`config.mk`:
```
export PLATFORM = ihp-sg13g2
export DESIGN_NAME = fifo_wr_arb
export DESIGN_NICKNAME = d
export VERILOG_FILES = /design/src/rtl/fifo_arb_pkg.sv /design/src/rtl/rr_pick.sv /design/src/rtl/fifo_wr_arb.sv
export SDC_FILE = /design/constraint.sdc
export NUM_CORES = 1
export LEC_CHECK = 0
export ABC_AREA = 1
export CAP_MARGIN = 20
export CORE_ASPECT_RATIO = 1.5
export CORE_UTILIZATION = 40
export DETAILED_ROUTE_END_ITERATION = 8
export DONT_BUFFER_PORTS = 1
export PLACE_DENSITY = 0.63
export SLEW_MARGIN = 20
export SYNTH_ARGS = -nofsm -noshare
export SYNTH_HDL_FRONTEND = slang
export SYNTH_SLANG_ARGS = --single-unit
export TNS_END_PERCENT = 5
```
`constraint.sdc`:
```
create_clock -name clk -period 3.2 [get_ports clk]
set_input_delay 0.16 -clock clk [delete_from_list [all_inputs] [get_ports clk]]
set_output_delay 0.16 -clock clk [all_outputs]
set_load 0.01 [all_outputs]
```
`src/rtl/fifo_arb_pkg.sv`:
```
// ----------------------------------------------------------------------------
// fifo_arb_pkg : shared types and helpers for the FIFO port arbiters
// Rev 1.0
// ----------------------------------------------------------------------------
`default_nettype none

package fifo_arb_pkg;

   typedef enum logic [0:0] {
      ST_IDLE  = 1'b0,
      ST_BURST = 1'b1
   } arb_state_e;

   // Index width for n requesters, never narrower than one bit.
   function automatic int f_idx_w(input int n);
      return (n < 2) ? 1 : $clog2(n);
   endfunction

endpackage

`default_nettype wire

```
`src/rtl/rr_pick.sv`:
```
// ----------------------------------------------------------------------------
// rr_pick : first set request at or after ptr, scanning upward with wrap
// Rev 1.0
// ----------------------------------------------------------------------------
`default_nettype none

module rr_pick
   import fifo_arb_pkg::*;
#(
   parameter int N  = 4,
   parameter int IW = f_idx_w(N)
) (
   input  logic [N-1:0]  req,
   input  logic [IW-1:0] ptr,
   output logic [IW-1:0] idx,
   output logic          any
);

   logic [IW:0]   w_sum;
   logic [IW-1:0] w_pos;

   // Scan from the farthest offset down so the nearest hit overwrites last.
   always_comb begin
      idx   = '0;
      any   = 1'b0;
      w_sum = '0;
      w_pos = '0;
      for (int k = N - 1; k >= 0; k--) begin
         w_sum = {1'b0, ptr} + (IW+1)'(k);
         if (w_sum >= (IW+1)'(N)) begin
            w_sum = w_sum - (IW+1)'(N);
         end
         w_pos = w_sum[IW-1:0];
         if (req[w_pos]) begin
            idx = w_pos;
            any = 1'b1;
         end
      end
   end

endmodule

`default_nettype wire

```
`src/rtl/fifo_wr_arb.sv`:
```
// ----------------------------------------------------------------------------
// fifo_wr_arb : round-robin packet arbiter sharing one FIFO write port
// Rev 1.0
// ----------------------------------------------------------------------------
`default_nettype none

module fifo_wr_arb
   import fifo_arb_pkg::*;
#(
   parameter int N   = 4,
   parameter int WD  = 32,
   parameter int TMO = 255,
   parameter int IW  = f_idx_w(N)
) (
   input  logic            clk,
   input  logic            rst,
   input  logic [N-1:0]    req,
   input  logic [N*WD-1:0] dat,
   input  logic [N-1:0]    last,
   output logic [N-1:0]    ack,
   output logic            fifo_wen,
   output logic [WD-1:0]   fifo_wdat,
   input  logic            fifo_wfull,
   output logic            grant_vld,
   output logic [IW-1:0]   grant_id,
   output logic            tmo_err
);

   localparam int            CW         = (TMO > 0) ? $clog2(TMO + 1) : 1;
   localparam logic [CW-1:0] c_tmo_m1   = (TMO > 0) ? CW'(TMO - 1) : '0;
   localparam logic [IW-1:0] c_last_idx = IW'(N - 1);

   arb_state_e    state_q,    state_d;
   logic [IW-1:0] owner_q,    owner_d;
   logic [IW-1:0] rr_ptr_q,   rr_ptr_d;
   logic [CW-1:0] idle_cnt_q, idle_cnt_d;
   logic          tmo_err_q,  tmo_err_d;

   logic [IW-1:0] w_pick_idx;
   logic          w_pick_any;
   logic [WD-1:0] w_dat_arr [N];
   logic          w_beat;
   logic [IW-1:0] w_ptr_after;

   genvar g;
   generate
      for (g = 0; g < N; g++) begin : g_unpack
         assign w_dat_arr[g] = dat[g*WD +: WD];
      end
   endgenerate

   rr_pick #(
      .N  (N),
      .IW (IW)
   ) u_pick (
      .req (req),
      .ptr (rr_ptr_q),
      .idx (w_pick_idx),
      .any (w_pick_any)
   );

   // Gating on the live wfull is what keeps a full FIFO from being overwritten.
   assign w_beat      = (state_q == ST_BURST) & req[owner_q] & ~fifo_wfull;
   assign w_ptr_after = (owner_q == c_last_idx) ? '0 : owner_q + 1'b1;

   assign ack       = w_beat ? (N'(1) << owner_q) : '0;
   assign fifo_wen  = w_beat;
   assign fifo_wdat = w_dat_arr[owner_q];
   assign grant_vld = (state_q == ST_BURST);
   assign grant_id  = owner_q;
   assign tmo_err   = tmo_err_q;

   always_comb begin
      state_d    = state_q;
      owner_d    = owner_q;
      rr_ptr_d   = rr_ptr_q;
      idle_cnt_d = idle_cnt_q;
      tmo_err_d  = 1'b0;
      case (state_q)
         ST_IDLE: begin
            if (w_pick_any) begin
               owner_d    = w_pick_idx;
               idle_cnt_d = '0;
               state_d    = ST_BURST;
            end
         end
         ST_BURST: begin
            if (w_beat) begin
               idle_cnt_d = '0;
               if (last[owner_q]) begin
                  rr_ptr_d = w_ptr_after;
                  state_d  = ST_IDLE;
               end
            end else if (!req[owner_q] && (TMO != 0)) begin
               // The release lands on the edge where the count would reach TMO.
               if (idle_cnt_q == c_tmo_m1) begin
                  idle_cnt_d = '0;
                  tmo_err_d  = 1'b1;
                  rr_ptr_d   = w_ptr_after;
                  state_d    = ST_IDLE;
               end else begin
                  idle_cnt_d = idle_cnt_q + 1'b1;
               end
            end
         end
         default: state_d = ST_IDLE;
      endcase
   end

   always_ff @(posedge clk or posedge rst) begin
      if (rst) begin
         state_q    <= ST_IDLE;
         owner_q    <= '0;
         rr_ptr_q   <= '0;
         idle_cnt_q <= '0;
         tmo_err_q  <= 1'b0;
      end else begin
         state_q    <= state_d;
         owner_q    <= owner_d;
         rr_ptr_q   <= rr_ptr_d;
         idle_cnt_q <= idle_cnt_d;
         tmo_err_q  <= tmo_err_d;
      end
   end

endmodule

`default_nettype wire

```
Word level (Yosys, flattened, before mapping)
Cells that the tools add are included.

Add/subtract/negate cells: 9. $lt $le $gt $ge: 10. Eq/ne operators: 6. Shift-type cells: 1. Multiplexer cells: 48. Bitwise gates (word level): 5. Reduce and logical (&&, ||, !) cells: 4.

Operators with widths (count): $bmux 32 s2 (1); $mux 32 (2); $mux 8 (4); $mux 2 (13); $mux 1 (19); $pmux 8 s2 (1); $lt 2x3->1 const B (5); $bmux 1 s2 (6); $ge 3x3->1 const B (4); $add 8x1->8 const B (1); $eq 8x8->1 const B (1); $sub 2x1->2 const B (4); $add 2x2->3 const B (2); $mux 4 (1); $ne 2x1->1 const B (2); $reduce_and 2->1 (2); $reduce_and 4->1 (1); $shl 1x2->4 const A (1); $add 2x1->3 const B (1); $ge 2x3->1 const B (1); $ne 3x3->1 const B (1); $not 2->3 (1); $add 2x1->2 const B (1); $and 1x1->1 (2); other kinds (5) (6).

Flip-flop bits (word level): 14. Bits of input ports: 139. Output and inout bits: 41. Word-level logic and storage cells: 88.

Logic depth before layout (Yosys ltp)
Gate-level depths: netlist of run 1.

Depth in word-level cells: 11. Mapped depth: 12.

Modules after synthesis
A second synthesis of run 1 with hierarchy kept.

Cells, all modules: 281. Area total of the unflattened synthesis: 3103.8 µm².

Modules (own cells, without submodules): fifo_wr_arb (instances 1, cells an instance 243, area each 2702.8 µm², sequential area each 685.8 µm²); rr_pick (instances 1, cells an instance 38, area each 401.0 µm², sequential area each 0.0 µm²).

Least setup slack after synthesis of run 1
Ideal clock, no wire load.

Path type: reg2reg. From: reg rr_ptr_q[0]. To: reg idle_cnt_q[4]. Library setup time: 0.118 ns. Arrival time: 0.950 ns. Slack: 2.132 ns. Stages on the path, launching flop included: 13. Buffers on the path: 3. Period minus slack after synthesis: 1.068 ns. Cells stage by stage: dfrbpq_1 buf_8 inv_4 nand2_2 nand2_1 nor2_2 nand2_1 nand2_2 nand3_1 buf_4 buf_8 nand2b_1 nand2_1.

Cells in the longest elaborated chain, start to end: 11.

RTL lines: from (decl) (line fifo_wr_arb.sv:35) `logic [IW-1:0] rr_ptr_q, rr_ptr_d;`; from (signal assigned) (line fifo_wr_arb.sv:120) `rr_ptr_q <= rr_ptr_d;`; $add 2x2->3 (line rr_pick.sv:29) `w_sum = {1'b0, ptr} + (IW+1)'(k);`; $ge 3x3->1 or $sub 2x1->2 (tied branches) (line rr_pick.sv:30, rr_pick.sv:31); $mux 2 (line rr_pick.sv:30) `if (w_sum >= (IW+1)'(N)) begin`; $bmux 1 s2 (line rr_pick.sv:34) `if (req[w_pos]) begin`; $mux 1 (implied by the code) (line rr_pick.sv:34); $mux 1 (3 in series) (line rr_pick.sv:34); $mux 1 (*) (line rr_pick.sv:34); $ne 2x1->1 (no source line) (*); $reduce_and 2->1 (no source line) (*); to (signal assigned) (line fifo_wr_arb.sv:121) `idle_cnt_q <= idle_cnt_d;`; to (decl) (line fifo_wr_arb.sv:36) `logic [CW-1:0] idle_cnt_q, idle_cnt_d;`.

Every way passes the cells marked *; elsewhere a longest branch is shown, timed or not. The select of a mux whose other input is x is not followed. A chain may end at the register's enable or synchronous reset.

Worst setup path after layout of run 1
From: reg owner_q[0], in the netlist grant_id[0]. To: out fifo_wdat[24].

Cells in the longest elaborated chain, start to end: 4.

RTL lines: from (decl) (line fifo_wr_arb.sv:34) `logic [IW-1:0] owner_q, owner_d;`; from (signal assigned) (line fifo_wr_arb.sv:119) `owner_q <= owner_d;`; $not 2->3 (implied by the code) (line fifo_wr_arb.sv:68) `assign fifo_wdat = w_dat_arr[owner_q];`; $bmux 32 s2 (line fifo_wr_arb.sv:68); $mux 32 (implied by the code) (2 in series) (line fifo_wr_arb.sv:68); to (decl) (line fifo_wr_arb.sv:22) `output logic [WD-1:0] fifo_wdat,`.

Every way passes these cells. The select of a mux whose other input is x is not followed.

==> summary.md, run 1 <==
| Metric | Value |
|---|---|
| Root buffer selected by CTS | sg13g2_buf_4 |
| Number of standard cells after synthesis | 285 |
| Run status | complete, no violations |
| Floorplan die area | 15250 sq um |
| CTS clk-pin slew, worst paths | 0.05 ns |
| Via count of the first global-routing pass | between 1500 and 2000 |
| Critical path capture point type | output pin |
| TNS Setup | 0 ns |
| Number of optimization iterations in the first detailed-route pass | 4 |
| Post-CTS Hold Buffers | 0 |
| Cell area power density | 365.9 nW/um^2 |
| Fraction of final layout cells sized beyond drive strength 1 | 0.04730 |
| Buffer levels on the longest clock path | 2 |
| Most common cell after layout, fill and taps aside | sg13g2_nand2_1 |
| Number of warnings issued by yosys | 1 |
| Number of hold-slack violations in the final timing report | 0 |
| Cells resized by post-CTS repair | 0 |
| Sequential fraction of the synthesis area | 0.2216 |
| TritonCTS clock tree | built |
| Die Y | 142.8 um |
| Metal2 wire length | 4550 um |
| Maximum achievable frequency | between 0.5 and 0.6 GHz |
| Largest fanout on the critical path | 8 |
| Antenna diode instance count | 0 |
| CP required | 3.04 ns |
| Number of clock buffers inserted by TritonCTS | 3 |
| Unrepaired setup endpoints after global routing | false |
| Routed Antenna Nets | 0 |
| Average wire length per cell after detail routing | 31.90 um |
| Count of different cell masters after synthesis | 23 |
| Residual DRC | 0 |
| Pin count of the biggest net entering global routing | 9 |
| Setup clock skew after layout | roughly 0.0017 ns |
| Wire length of the first global-routing pass | 13230 um |
| Average footprint of a synthesized cell | 10.87 sq um |
| Post-CTS Repair Setup Buffers | 0 |
| DR WL Metal4 | 265 um |
| Max-fanout violation count | 0 |
| Final-report max-slew violation count | 0 |
| Placeable core region | 7570 sq um |
| Sum of overflow across all layers after global routing | 0 |
| Slew Limit Headroom | 0.8590 |
| Die X | 106.8 um |
| Worst Setup Start Kind | flip-flop |
| DPL Wire Length | 8473 um |
| Class of the tightest hold or removal check | in -> async |
| Global-route total usage across every layer | 0.07662 |
| Net count reported at finish | 437 |
| Initial Utilization | 0.4092 |
| Tap Count | 0 |
| Total wire length | 9442 um |
| Initial antenna violation count | 0 |
| Metal3 wire len | about 4600 um |
| Share of the clock period used by the worst path after layout | 0.5793 |
| Count of placed standard cells including taps | 293 |
| Leakage | 281.5 nW |
| Number of H-tree levels | 1 |
| Number of clock sinks | 14 |
| Highest-count cells in the layout ignoring fill and taps | sg13g2_nand2_1 (95), sg13g2_a22oi_1 (66), sg13g2_buf_1 (25), sg13g2_nand3_1 (21), sg13g2_inv_1 (19) |
| Slew at the pin closest to its max-slew limit | 0.3535 ns |
| Max_cap viols | 0 |
| Area of the mapped netlist | 3097 sq um |
| Total via count after detailed routing | 1995 |
| Final min period | 1.854 ns |
| Number of endpoints failing setup at the final stage | 0 |
| Non-filler cells, final | 296 |
| Register bit count reported by yosys | 14 |
| RD Place Congestion | a little over 0.5 |
| # rows | 28 |
| Signal arrival time at the worst endpoint | 1.69 ns |
| Maximum ir drop on the vdd rail | roughly 4200 uV |
| IO Pins | 180 |
| Critical path class | reg -> out |
| Detail-routed via count per cell | 6.740 |
| Count of buffers from port buffering | 0 |
| Layout area overhead | 1.523% |
| Source-to-sink clock delay at the later pin of the worst-skew pair | 0.17 ns |
| Number of nets produced by synthesis | 424 |
| Number of design-rule violations left by the first detailed-router iteration | 134 |
## cell usage after synthesis
master / count / area (sq um)
sg13g2_o21ai_1: 1 / 9.072
sg13g2_nor3_1: 1 / 9.072
sg13g2_a22oi_1: 66 / 716.0
sg13g2_nand3_1: 21 / 190.5
sg13g2_nor2_2: 4 / 43.55
sg13g2_nand2_1: 95 / 689.5
sg13g2_inv_1: 19 / 103.4
sg13g2_a21oi_1: 2 / 18.14
sg13g2_nor2b_1: 5 / 45.36
sg13g2_buf_8: 2 / 47.17
sg13g2_nor2b_2: 1 / 12.70
sg13g2_buf_4: 3 / 43.55
sg13g2_nor3_2: 1 / 16.33
sg13g2_dfrbpq_1: 14 / 685.8
sg13g2_nand2b_1: 10 / 90.72
sg13g2_xnor2_1: 7 / 101.6
sg13g2_inv_4: 1 / 10.89
sg13g2_nor2_1: 13 / 94.35
sg13g2_buf_1: 12 / 87.09
sg13g2_nand2_2: 3 / 32.66
sg13g2_nor4_1: 1 / 10.89
sg13g2_xor2_1: 2 / 29.03
sg13g2_inv_2: 1 / 7.258
## power by group
group / switching, mW / total (mW) / internal, mW
combinational: 0.491 / 0.744 / 0.253
clock: 0.0325 / 0.0673 / 0.0345
sequential: 0.0393 / 0.339 / 0.300
## flip-flops by register name, indices dropped and copies added (netlist names)
| signal | count |
|---|---|
| grant_vld | 1 |
| idle_cnt_q | 8 |
| tmo_err | 1 |
| rr_ptr_q | 2 |
| grant_id | 2 |
## layer usage
metal / GRT usage / part of all wire
Metal2: 0.1956 / 0.48
Metal3: 0.1191 / 0.49
Metal4: 0 / 0.028
Metal5: 0 / 0
## final timing paths
check	slack [ns]	end	startpoint	cells after the start
worst min-delay path	0.22	idle_cnt_q[4]	rst	1
worst min register to register	0.32	idle_cnt_q[5]	idle_cnt_q[5]	2
worst max-delay path	1.35	fifo_wdat[24]	grant_id[0]	9
worst max register to register	1.84	rr_ptr_q[1]	grant_id[0]	12
max in group asynchronous	2.57	idle_cnt_q[0]	rst	3
min in group clk	0.26	tmo_err	req[0]	5
## worst max-delay path, cell delays in order (launching register included)
cell             delay [ns]
sg13g2_dfrbpq_1        0.22
sg13g2_buf_1           0.15
sg13g2_nor2_2          0.07
sg13g2_buf_1           0.16
sg13g2_buf_1           0.17
sg13g2_buf_1           0.18
sg13g2_buf_1           0.18
sg13g2_buf_1           0.19
sg13g2_a22oi_1         0.11
sg13g2_nand2_1         0.09
## per-stage QoR
stage / cell area, sq um / power (mW) / hold WS [ns] / setup WS, ns / util
global placement: 3101 / 1.070 / 0.3109 / 1.614 / 0.4096
floorplan: 3097 / 0.9524 / 0.2901 / 2.132 / -
finish: 3144 / 1.150 / 0.2157 / 1.346 / 0.4154
global route: 3144 / 1.259 / 0.2188 / 1.143 / 0.4154
CTS: 3144 / 1.149 / 0.2139 / 1.343 / 0.4154
detailed placement: 3101 / 1.081 / 0.3110 / 1.545 / 0.4096
## cells by family (layout without fill, tap and decap cells)
group | Yosys count | count (layout) | share of synthesized area
xor gates and xnor gates | 9 | 9 | 0.04221
buffers and inverters | 38 | 49 | 0.09674
and+or+nand+nor | 155 | 155 | 0.3993
DFF | 14 | 14 | 0.2216
AOI/OAI and AO/OA | 69 | 69 | 0.2402
## final cells by class
type / instances / area, sq um
Sequential cell: 14 / 685.8
Timing Repair Buffer: 25 / 181.4
Multi-Input combinational cell: 233 / 2112
Inverter: 21 / 121.6
Fill cell: 520 / 4425
Clock buffer: 3 / 43.55
(Power assumes the default switching activity.)
==> run 2, diff against run 1 <==
ABC_AREA = 0   (was 1)
PLACE_DENSITY = 0.65   (was 0.63)
clock period = 1.5 ns   (was 3.2 ns; I/O delays follow)
==> run 2 against run 1 <==
Routed wire length down 3.6%. Register-to-register slack worse by 1.7 ns. Die area down 3.2%. Critical path type unchanged. Sequential power up 120%. Flip-flop and latch count unchanged. Non-clock buffer count down 11. Design area down 4.2%. First-iteration DRC count down 24%. Clock power up 130%. Sequential share of layout area up 0.96 points. Combinational power up 150%. Clock skew about the same.
==> summary.md, run 2 <==
| Metric | Value |
|---|---|
| Area of the multi-input gates | 2126 sq um (+0.69%) |
| Total via count after detailed routing | 1338 (-33%) |
| Worst Setup Start Kind | flip-flop |
| RD Place Congestion | 0.7151 (+38%) |
| Initial antenna violation count | 0 (unchanged) |
| Antenna diode instance count | 0 (unchanged) |
| Sequential standard cell area | 685.8 sq um (unchanged) |
| Count leader, synth | sg13g2_mux4_1 |
| Largest register FFs | 8 (unchanged) |
| Sum of internal, switching and leakage power | 2.741 mW (+140%) |
| Clock power share | 0.055 (-0.004) |
| Pre-CTS WS | 0.2097 ns (-1.336 ns) |
| Max-fanout violation count | 0 (unchanged) |
| Cell-by-cell listing of the critical path | buf_2 -> buf_8 -> buf_2 -> mux4_1 |
| DPL Wire Length | 8285 um (-2.2%) |
| Placeable core region | 7103 sq um (-6.2%) |
| Portion of total power attributed to sequential cells | 0.275 (-0.020) |
| Sum of overflow across all layers after global routing | 0 (unchanged) |
| Design area | 3012 sq um (-4.2%) |
| Residual DRC | 0 (unchanged) |
| CP required | 1.42 ns (-1.62 ns) |
| Number of design-rule violations left by the first detailed-router iteration | 102 (-24%) |
| Post-synth top area share | 0.4378 (+0.2064) |
| Critical path class | reg -> out |
| Synth top cells by count | sg13g2_mux4_1 (34), sg13g2_dfrbpq_1 (14), sg13g2_o21ai_1 (8), sg13g2_a22oi_1 (7), sg13g2_nand2b_1 (7) |
| Pin count of the biggest net entering global routing | 9 (unchanged) |
| Root buffer selected by CTS | sg13g2_buf_4 |
| Post-CTS Hold Buffers | 0 (unchanged) |
| Maximum achievable frequency | 0.7111 GHz |
| Share of the clock period used by the worst path after layout | 0.9375 |
| Fraction of final layout cells sized beyond drive strength 1 | 0.08054 (+0.03324) |
| Final min period | 1.406 ns |
| Signal arrival time at the worst endpoint | 1.33 ns (-0.36 ns) |
| TritonCTS clock tree | built |
| Cell accounting for the most synthesized area | sg13g2_mux4_1 |
| Count of buffers from port buffering | 0 (unchanged) |
| Sequential fraction of the synthesis area | 0.2318 (+0.01016) |
| Switching portion of total power | 0.3504 (-0.1389) |
| IO Pins | 180 (unchanged) |
| Number of H-tree levels | 1 (unchanged) |
| Number of optimization iterations in the first detailed-route pass | 4 (unchanged) |
| Run status | complete, no violations |
| Number of hold-slack violations in the final timing report | 0 (unchanged) |
| Setup clock skew after layout | 0.001543 ns (-0.0001745 ns) |
| Xor/xnor cell area share of the yosys netlist | 0.004905 (-0.03731) |
| Net count reported at finish | 290 (-34%) |
| Number of nets produced by synthesis | 282 (-33%) |
| Most common cell after layout, fill and taps aside | sg13g2_mux4_1 |
| Simple-gate share of the synthesized area | 0.1588 (-0.2405) |
| Via count of the first global-routing pass | 1455 (-23%) |
| Tap Count | 0 (unchanged) |
| Max_cap viols | 0 (unchanged) |
| Unrepaired setup endpoints after global routing | false |
| Instance area after placement | 2967 sq um (-4.3%) |
| Number of clock sinks | 14 (unchanged) |
| Total wire length | 9103 um (-3.6%) |
| Wire length of the first global-routing pass | 12800 um (-3.3%) |
| Average footprint of a synthesized cell | 20.69 sq um (+90%) |
| Source-to-sink clock delay at the later pin of the worst-skew pair | 0.17 ns (about the same) |
| TNS Setup | 0 ns (unchanged) |
| Detail-routed via count per cell | 8.980 (+33%) |
| Biggest register | idle_cnt_q |
| Cell area power density | 910.1 nW/um^2 (+150%) |
| Logic pwr share | 0.670 (+0.023) |
| Count of different cell masters after synthesis | 30 (+30%) |
| Main combinational cell family by area after synthesis | multiplexers |
| Layout fillers | 431 (-17%) |
| Area contributors post-synth | sg13g2_mux4_1 (44%), sg13g2_dfrbpq_1 (23%), sg13g2_mux2_1 (3.7%) |
| Share of cell area taken by muxes after synthesis | 0.4746 (+0.4746) |
| Critical path capture point type | output pin |
| Cell internal power dissipation | 1.780 mW (+200%) |
| Post-CTS Repair Setup Buffers | 0 (unchanged) |
| Area of the mapped netlist | 2959 sq um (-4.5%) |
| Post-synthesis compound-gate area fraction | 0.08024 (-0.1599) |
| Number of standard cells after synthesis | 143 (-50%) |
| Class of the tightest hold or removal check | in -> reg |
| Slew at the pin closest to its max-slew limit | 0.3213 ns (-0.03218 ns) |
| Largest fanout on the critical path | 8 (unchanged) |
| Layout area overhead | 1.778% |
| Number of clock buffers inserted by TritonCTS | 3 (unchanged) |
| Number of endpoints failing setup at the final stage | 0 (unchanged) |
| # rows | 27 (-3.6%) |
| Cell type of the slowest stage on the worst timing path | sg13g2_mux4_1 |
| Sw Pwr | 0.9604 mW (+71%) |
| Primary FF master, synth | sg13g2_dfrbpq_1 |
| Final-report max-slew violation count | 0 (unchanged) |
| Die Y | 140.3 um (-1.7%) |
| Post-route setup slack | 0.09371 ns (-1.253 ns) |
| Cells resized by post-CTS repair | 0 (unchanged) |
| Global-route total usage across every layer | 0.08203 (+0.005411) |
| Longest individual stage delay on the worst path | 0.34 ns (+0.12 ns) |
| Register bit count reported by yosys | 14 (unchanged) |
| Worst hold stages | 3 |
| Routed Antenna Nets | 0 (unchanged) |
| Most repeated library cell on the critical path | sg13g2_buf_2 |
| Floorplan die area | 14770 sq um (-3.2%) |
| Buffer levels on the longest clock path | 2 (unchanged) |
| Number of warnings issued by yosys | 1 (unchanged) |
| Cells on worst reg2reg path | 6 (-6) |
| CTS clk-pin slew, worst paths | 0.05 ns (about the same) |
| Slew Limit Headroom | 0.8719 (+0.01284) |
| Leakage | 268.2 nW (-4.7%) |
| Average wire length per cell after detail routing | 61.09 um (+92%) |
| Maximum ir drop on the vdd rail | 7979 uV (+88%) |
| Initial Utilization | 0.4166 (+0.007446) |
| Highest-count cells in the layout ignoring fill and taps | sg13g2_mux4_1 (34), sg13g2_dfrbpq_1 (14), sg13g2_buf_1 (10), sg13g2_o21ai_1 (8) |
| Die X | 105.2 um (-1.5%) |
-- run 2: cell count changes after synthesis, moves of 6 or more --
cell / change
sg13g2_a22oi_1: -59
sg13g2_buf_1: -8
sg13g2_inv_1: -13
sg13g2_mux2_1: +6
sg13g2_mux4_1: +34
sg13g2_nand2_1: -89
sg13g2_nand3_1: -18
sg13g2_nor2_1: -8
sg13g2_o21ai_1: +7
sg13g2_xnor2_1: -7
-- run 2: final cells by class --
| type | count | area share |
|---|---|---|
| Clock buffer | 3 | 0.01446 |
| Sequential cell | 14 | 0.2277 |
| Inverter | 6 | 0.01084 |
| Timing Repair Buffer | 14 | 0.04096 |
| Multi-Input combinational cell | 112 | 0.7060 |
-- run 2: cell families (layout without fill, tap and decap cells) --
| family | after synthesis | after routing |
|---|---|---|
| mux | 40 | 40 |
| buf+inv | 17 | 23 |
| xor+xnor | 1 | 1 |
| flops | 14 | 14 |
| compound gates | 23 | 23 |
| simple gates | 48 | 48 |
-- run 2: power by group through the flow --
stage	Sequential (mW)	Combinational, mW	Clock [mW]
after CTS	0.756	1.84	0.154
after global routing	0.770	1.93	0.168
after floorplan	0.726	1.62	0
final	0.754	1.84	0.152
after detailed placement	0.762	1.83	0
after global placement	0.757	1.80	0
-- run 2: per-stage QoR --
step | hold slack (ns) | utilization | cells
final | 0.1072 | 0.4240 | 149
after global placement | 0.2514 | 0.4176 | 146
after detailed placement | 0.2523 | 0.4176 | 146
after floorplan | 0.2366 | - | 143
after global routing | 0.1150 | 0.4240 | 149
after CTS | 0.1044 | 0.4238 | 149
-- run 2: critical path, delay by kind of cell (launching register included) --
| family | cells | cell delay, ns |
|---|---|---|
| muxes | 1 | 0.34 |
| buffers and inverters | 3 | 0.55 |
| DFF | 1 | 0.26 |
-- run 2: final timing paths --
check / startpoint / to / slack [ns]
hold / removal: req[3] / grant_vld / 0.11
hold reg to reg: idle_cnt_q[7] / idle_cnt_q[7] / 0.32
setup reg to reg: grant_id[0] / rr_ptr_q[0] / 0.18
max in group asynchronous: rst / idle_cnt_q[3] / 1.01
setup / recovery: grant_id[1] / fifo_wdat[8] / 0.09
min in group asynchronous: rst / grant_id[0] / 0.19
-- run 2: metal layers --
metal | wire length [um] | vias up | GRT usage
Metal1 | - | 638 | -
Metal2 | 4625 | 671 | 0.1984
Metal3 | 4334 | 29 | 0.1343
Metal4 | 143 | 0 | 0.002270
Metal5 | 0 | - | 0
==> run 3, diff against run 2 <==
ABC_AREA = 1   (was 0)
==> run 3 against run 2 <==
Design area up 5.2%. Register-to-register slack about the same. Power down 9.3%. Die area up 3.3%. Global-route usage down 0.60 points. Setup slack better by 0.0074 ns. Critical path depth up 2. Sequential power down 3%. Final cell count up 100%. Non-clock buffer count up 13. Count of clock-buffer cells in the layout unchanged. Via count up 51%. Largest cell class unchanged.
==> summary.md, run 3 (same netlist as run 1, synthesis figures left out) <==
| Metric | Value |
|---|---|
| Run status | complete, no violations |
| Maximum ir drop on the vdd rail | 9827 uV (+23%) |
| Wire length of the first global-routing pass | 13260 um (+3.6%) |
| Clock power share | 0.057 (+0.002) |
| Initial antenna violation count | 0 (unchanged) |
| Layout area overhead | 2.285% |
| Die Y | 142.8 um (+1.7%) |
| Pin count of the biggest net entering global routing | 9 (unchanged) |
| TNS Setup | 0 ns (unchanged) |
| Source-to-sink clock delay at the later pin of the worst-skew pair | 0.17 ns (about the same) |
| Buffer levels on the longest clock path | 2 (unchanged) |
| Biggest register | idle_cnt_q |
| Tap Count | 0 (unchanged) |
| Maximum achievable frequency | 0.7149 GHz (+0.53%) |
| Count of buffers from port buffering | 0 (unchanged) |
| Most repeated library cell on the critical path | sg13g2_buf_1 |
| Critical path class | reg -> out |
| Post-CTS Hold Buffers | 0 (unchanged) |
| Number of H-tree levels | 1 (unchanged) |
| Logic pwr share | 0.647 (-0.023) |
| Net count reported at finish | 439 (+51%) |
| CP required | 1.42 ns (about the same) |
| Non-filler cells, final | 298 (+100%) |
| Number of hold-slack violations in the final timing report | 0 (unchanged) |
| Share of the clock period used by the worst path after layout | 0.9326 (-0.004949) |
| Total via count after detailed routing | 2016 (+51%) |
| Leakage | 279.3 nW (+4.2%) |
| Number of design-rule violations left by the first detailed-router iteration | 129 (+26%) |
| Slew at the pin closest to its max-slew limit | 0.3302 ns (+0.008916 ns) |
| Post-CTS Repair Setup Buffers | 0 (unchanged) |
| Worst Setup Start Kind | flip-flop |
| CTS clk-pin slew, worst paths | 0.05 ns (about the same) |
| Portion of total power attributed to sequential cells | 0.295 (+0.020) |
| Unrepaired setup endpoints after global routing | false |
| Total wire length | 9470 um (+4.0%) |
| Cells resized by post-CTS repair | 0 (unchanged) |
| Class of the tightest hold or removal check | in -> async |
| Max-fanout violation count | 0 (unchanged) |
| Global-route total usage across every layer | 0.07599 (-0.006033) |
| IO Pins | 180 (unchanged) |
| Die X | 106.8 um (+1.5%) |
| Signal arrival time at the worst endpoint | 1.32 ns (about the same) |
| Cell area power density | 785.1 nW/um^2 (-14%) |
| Critical register-to-register path endpoint | idle_cnt_q[5] |
| Number of clock sinks | 14 (unchanged) |
| Routed Antenna Nets | 0 (unchanged) |
| Detail-routed via count per cell | 6.765 (-25%) |
| Sum of internal, switching and leakage power | 2.487 mW (-9.3%) |
| Residual DRC | 0 (unchanged) |
| Final min period | 1.399 ns (-0.007424 ns) |
| Floorplan die area | 15250 sq um (+3.3%) |
| Fraction of final layout cells sized beyond drive strength 1 | 0.06376 (-0.01678) |
| Largest fanout on the critical path | 8 (unchanged) |
| Root buffer selected by CTS | sg13g2_buf_4 |
| Slew Limit Headroom | 0.8683 (-0.003556) |
| Via count of the first global-routing pass | 1830 (+26%) |
| Count of placed standard cells including taps | 295 (+100%) |
| Number of endpoints failing setup at the final stage | 0 (unchanged) |
| Cells on worst reg2reg path | 10 (+4) |
| Initial Utilization | 0.4092 (-0.007446) |
| # rows | 28 (+3.7%) |
| Average wire length per cell after detail routing | 31.78 um (-48%) |
| Number of clock buffers inserted by TritonCTS | 3 (unchanged) |
| Reg-to-Reg Start | rr_ptr_q[0] |
| Placeable core region | 7570 sq um (+6.6%) |
| Cell-by-cell listing of the critical path | buf_1 -> nor2_2 -> buf_1 -> buf_1 -> buf_1 -> nor2b_1 |
| Sw Pwr | 1.215 mW (+27%) |
| Register-to-register setup slack | 0.17 ns (about the same) |
| Longest individual stage delay on the worst path | 0.24 ns (-0.10 ns) |
| Number of optimization iterations in the first detailed-route pass | 4 (unchanged) |
| TritonCTS clock tree | built |
| Final-report max-slew violation count | 0 (unchanged) |
| Sum of overflow across all layers after global routing | 0 (unchanged) |
| RD Place Congestion | 0.5202 (-27%) |
| DPL Wire Length | 8528 um (+2.9%) |
| Cell internal power dissipation | 1.272 mW (-29%) |
| Critical path capture point type | output pin |
| Switching portion of total power | 0.4885 (+0.1381) |
| Highest-count cells in the layout ignoring fill and taps | sg13g2_nand2_1 (95), sg13g2_a22oi_1 (66), sg13g2_buf_1 (22), sg13g2_nand3_1 (21), sg13g2_inv_1 (19) |
| Largest register FFs | 8 (unchanged) |
| Setup clock skew after layout | 0.003389 ns (+0.001846 ns) |
| Max_cap viols | 0 (unchanged) |
| Cell type of the slowest stage on the worst timing path | sg13g2_dfrbpq_1 |
| Most common cell after layout, fill and taps aside | sg13g2_nand2_1 |
| Antenna diode instance count | 0 (unchanged) |
[run 3: changes by cell type in the layout (fill, tap and decap cells not counted), sizes merged, moves of 6 or more]
cell,delta
xnor2,+7
a22oi,+59
nand3,+18
o21ai,-7
inv,+15
mux4,-34
nor2,+12
mux2,-6
nand2,+91
buf,+13
[run 3: power by group through the flow]
stage / registers (mW) / logic [mW] / clock network, mW
final: 0.735 / 1.61 / 0.143
after global routing: 0.747 / 1.80 / 0.156
after CTS: 0.735 / 1.59 / 0.147
after detailed placement: 0.740 / 1.59 / 0
after global placement: 0.740 / 1.57 / 0
after floorplan: 0.698 / 1.33 / 0
[run 3: area by class of cell]
class | instances | area [sq um]
clock buffer | 3 | 43.55
sequential | 14 | 685.8
fill | 520 | 4402
timing repair buffer | 27 | 205.0
multi-input combinational | 233 | 2112
inverter | 21 | 121.6
[run 3: critical path: cells and delay by family (launching register included)]
family,cells,cell delay [ns]
buffers and inverters,4,0.63
flip-flops,1,0.24
AND/OR/NAND/NOR,2,0.29
[run 3: routing by layer]
layer / vias to the layer above / routed length (um) / share of wire / track usage
Metal5: - / 0 / 0 / 0
Metal4: 0 / 232 / 0.024 / 0
Metal3: 56 / 4437 / 0.47 / 0.1127
Metal2: 939 / 4799 / 0.51 / 0.2009
Metal1: 1021 / - / - / -
[run 3: stage by stage]
step | setup slack (ns) | instance area [sq um] | hold WS, ns | utilization
2_1_floorplan | 0.4315 | 3097 | 0.2423 | -
3_5_place_dp | 0.1925 | 3119 | 0.2566 | 0.4120
5_1_grt | 0.01529 | 3168 | 0.2025 | 0.4185
6_report | 0.1011 | 3168 | 0.1878 | 0.4185
3_3_place_gp | 0.2491 | 3119 | 0.2556 | 0.4120
4_1_cts | 0.1077 | 3163 | 0.1828 | 0.4178
[run 3: worst max-delay path by stage]
stage	startpoint	end	slack (ns)	cells past startpoint
finish	grant_id[1]	ack[0]	0.10	6
global route	grant_id[0]	fifo_wdat[8]	0.02	5
CTS	grant_id[1]	ack[0]	0.11	6
detailed placement	rr_ptr_q[0]	idle_cnt_q[5]	0.19	10
global placement	rr_ptr_q[0]	idle_cnt_q[5]	0.25	10
floorplan	rr_ptr_q[0]	idle_cnt_q[4]	0.43	12
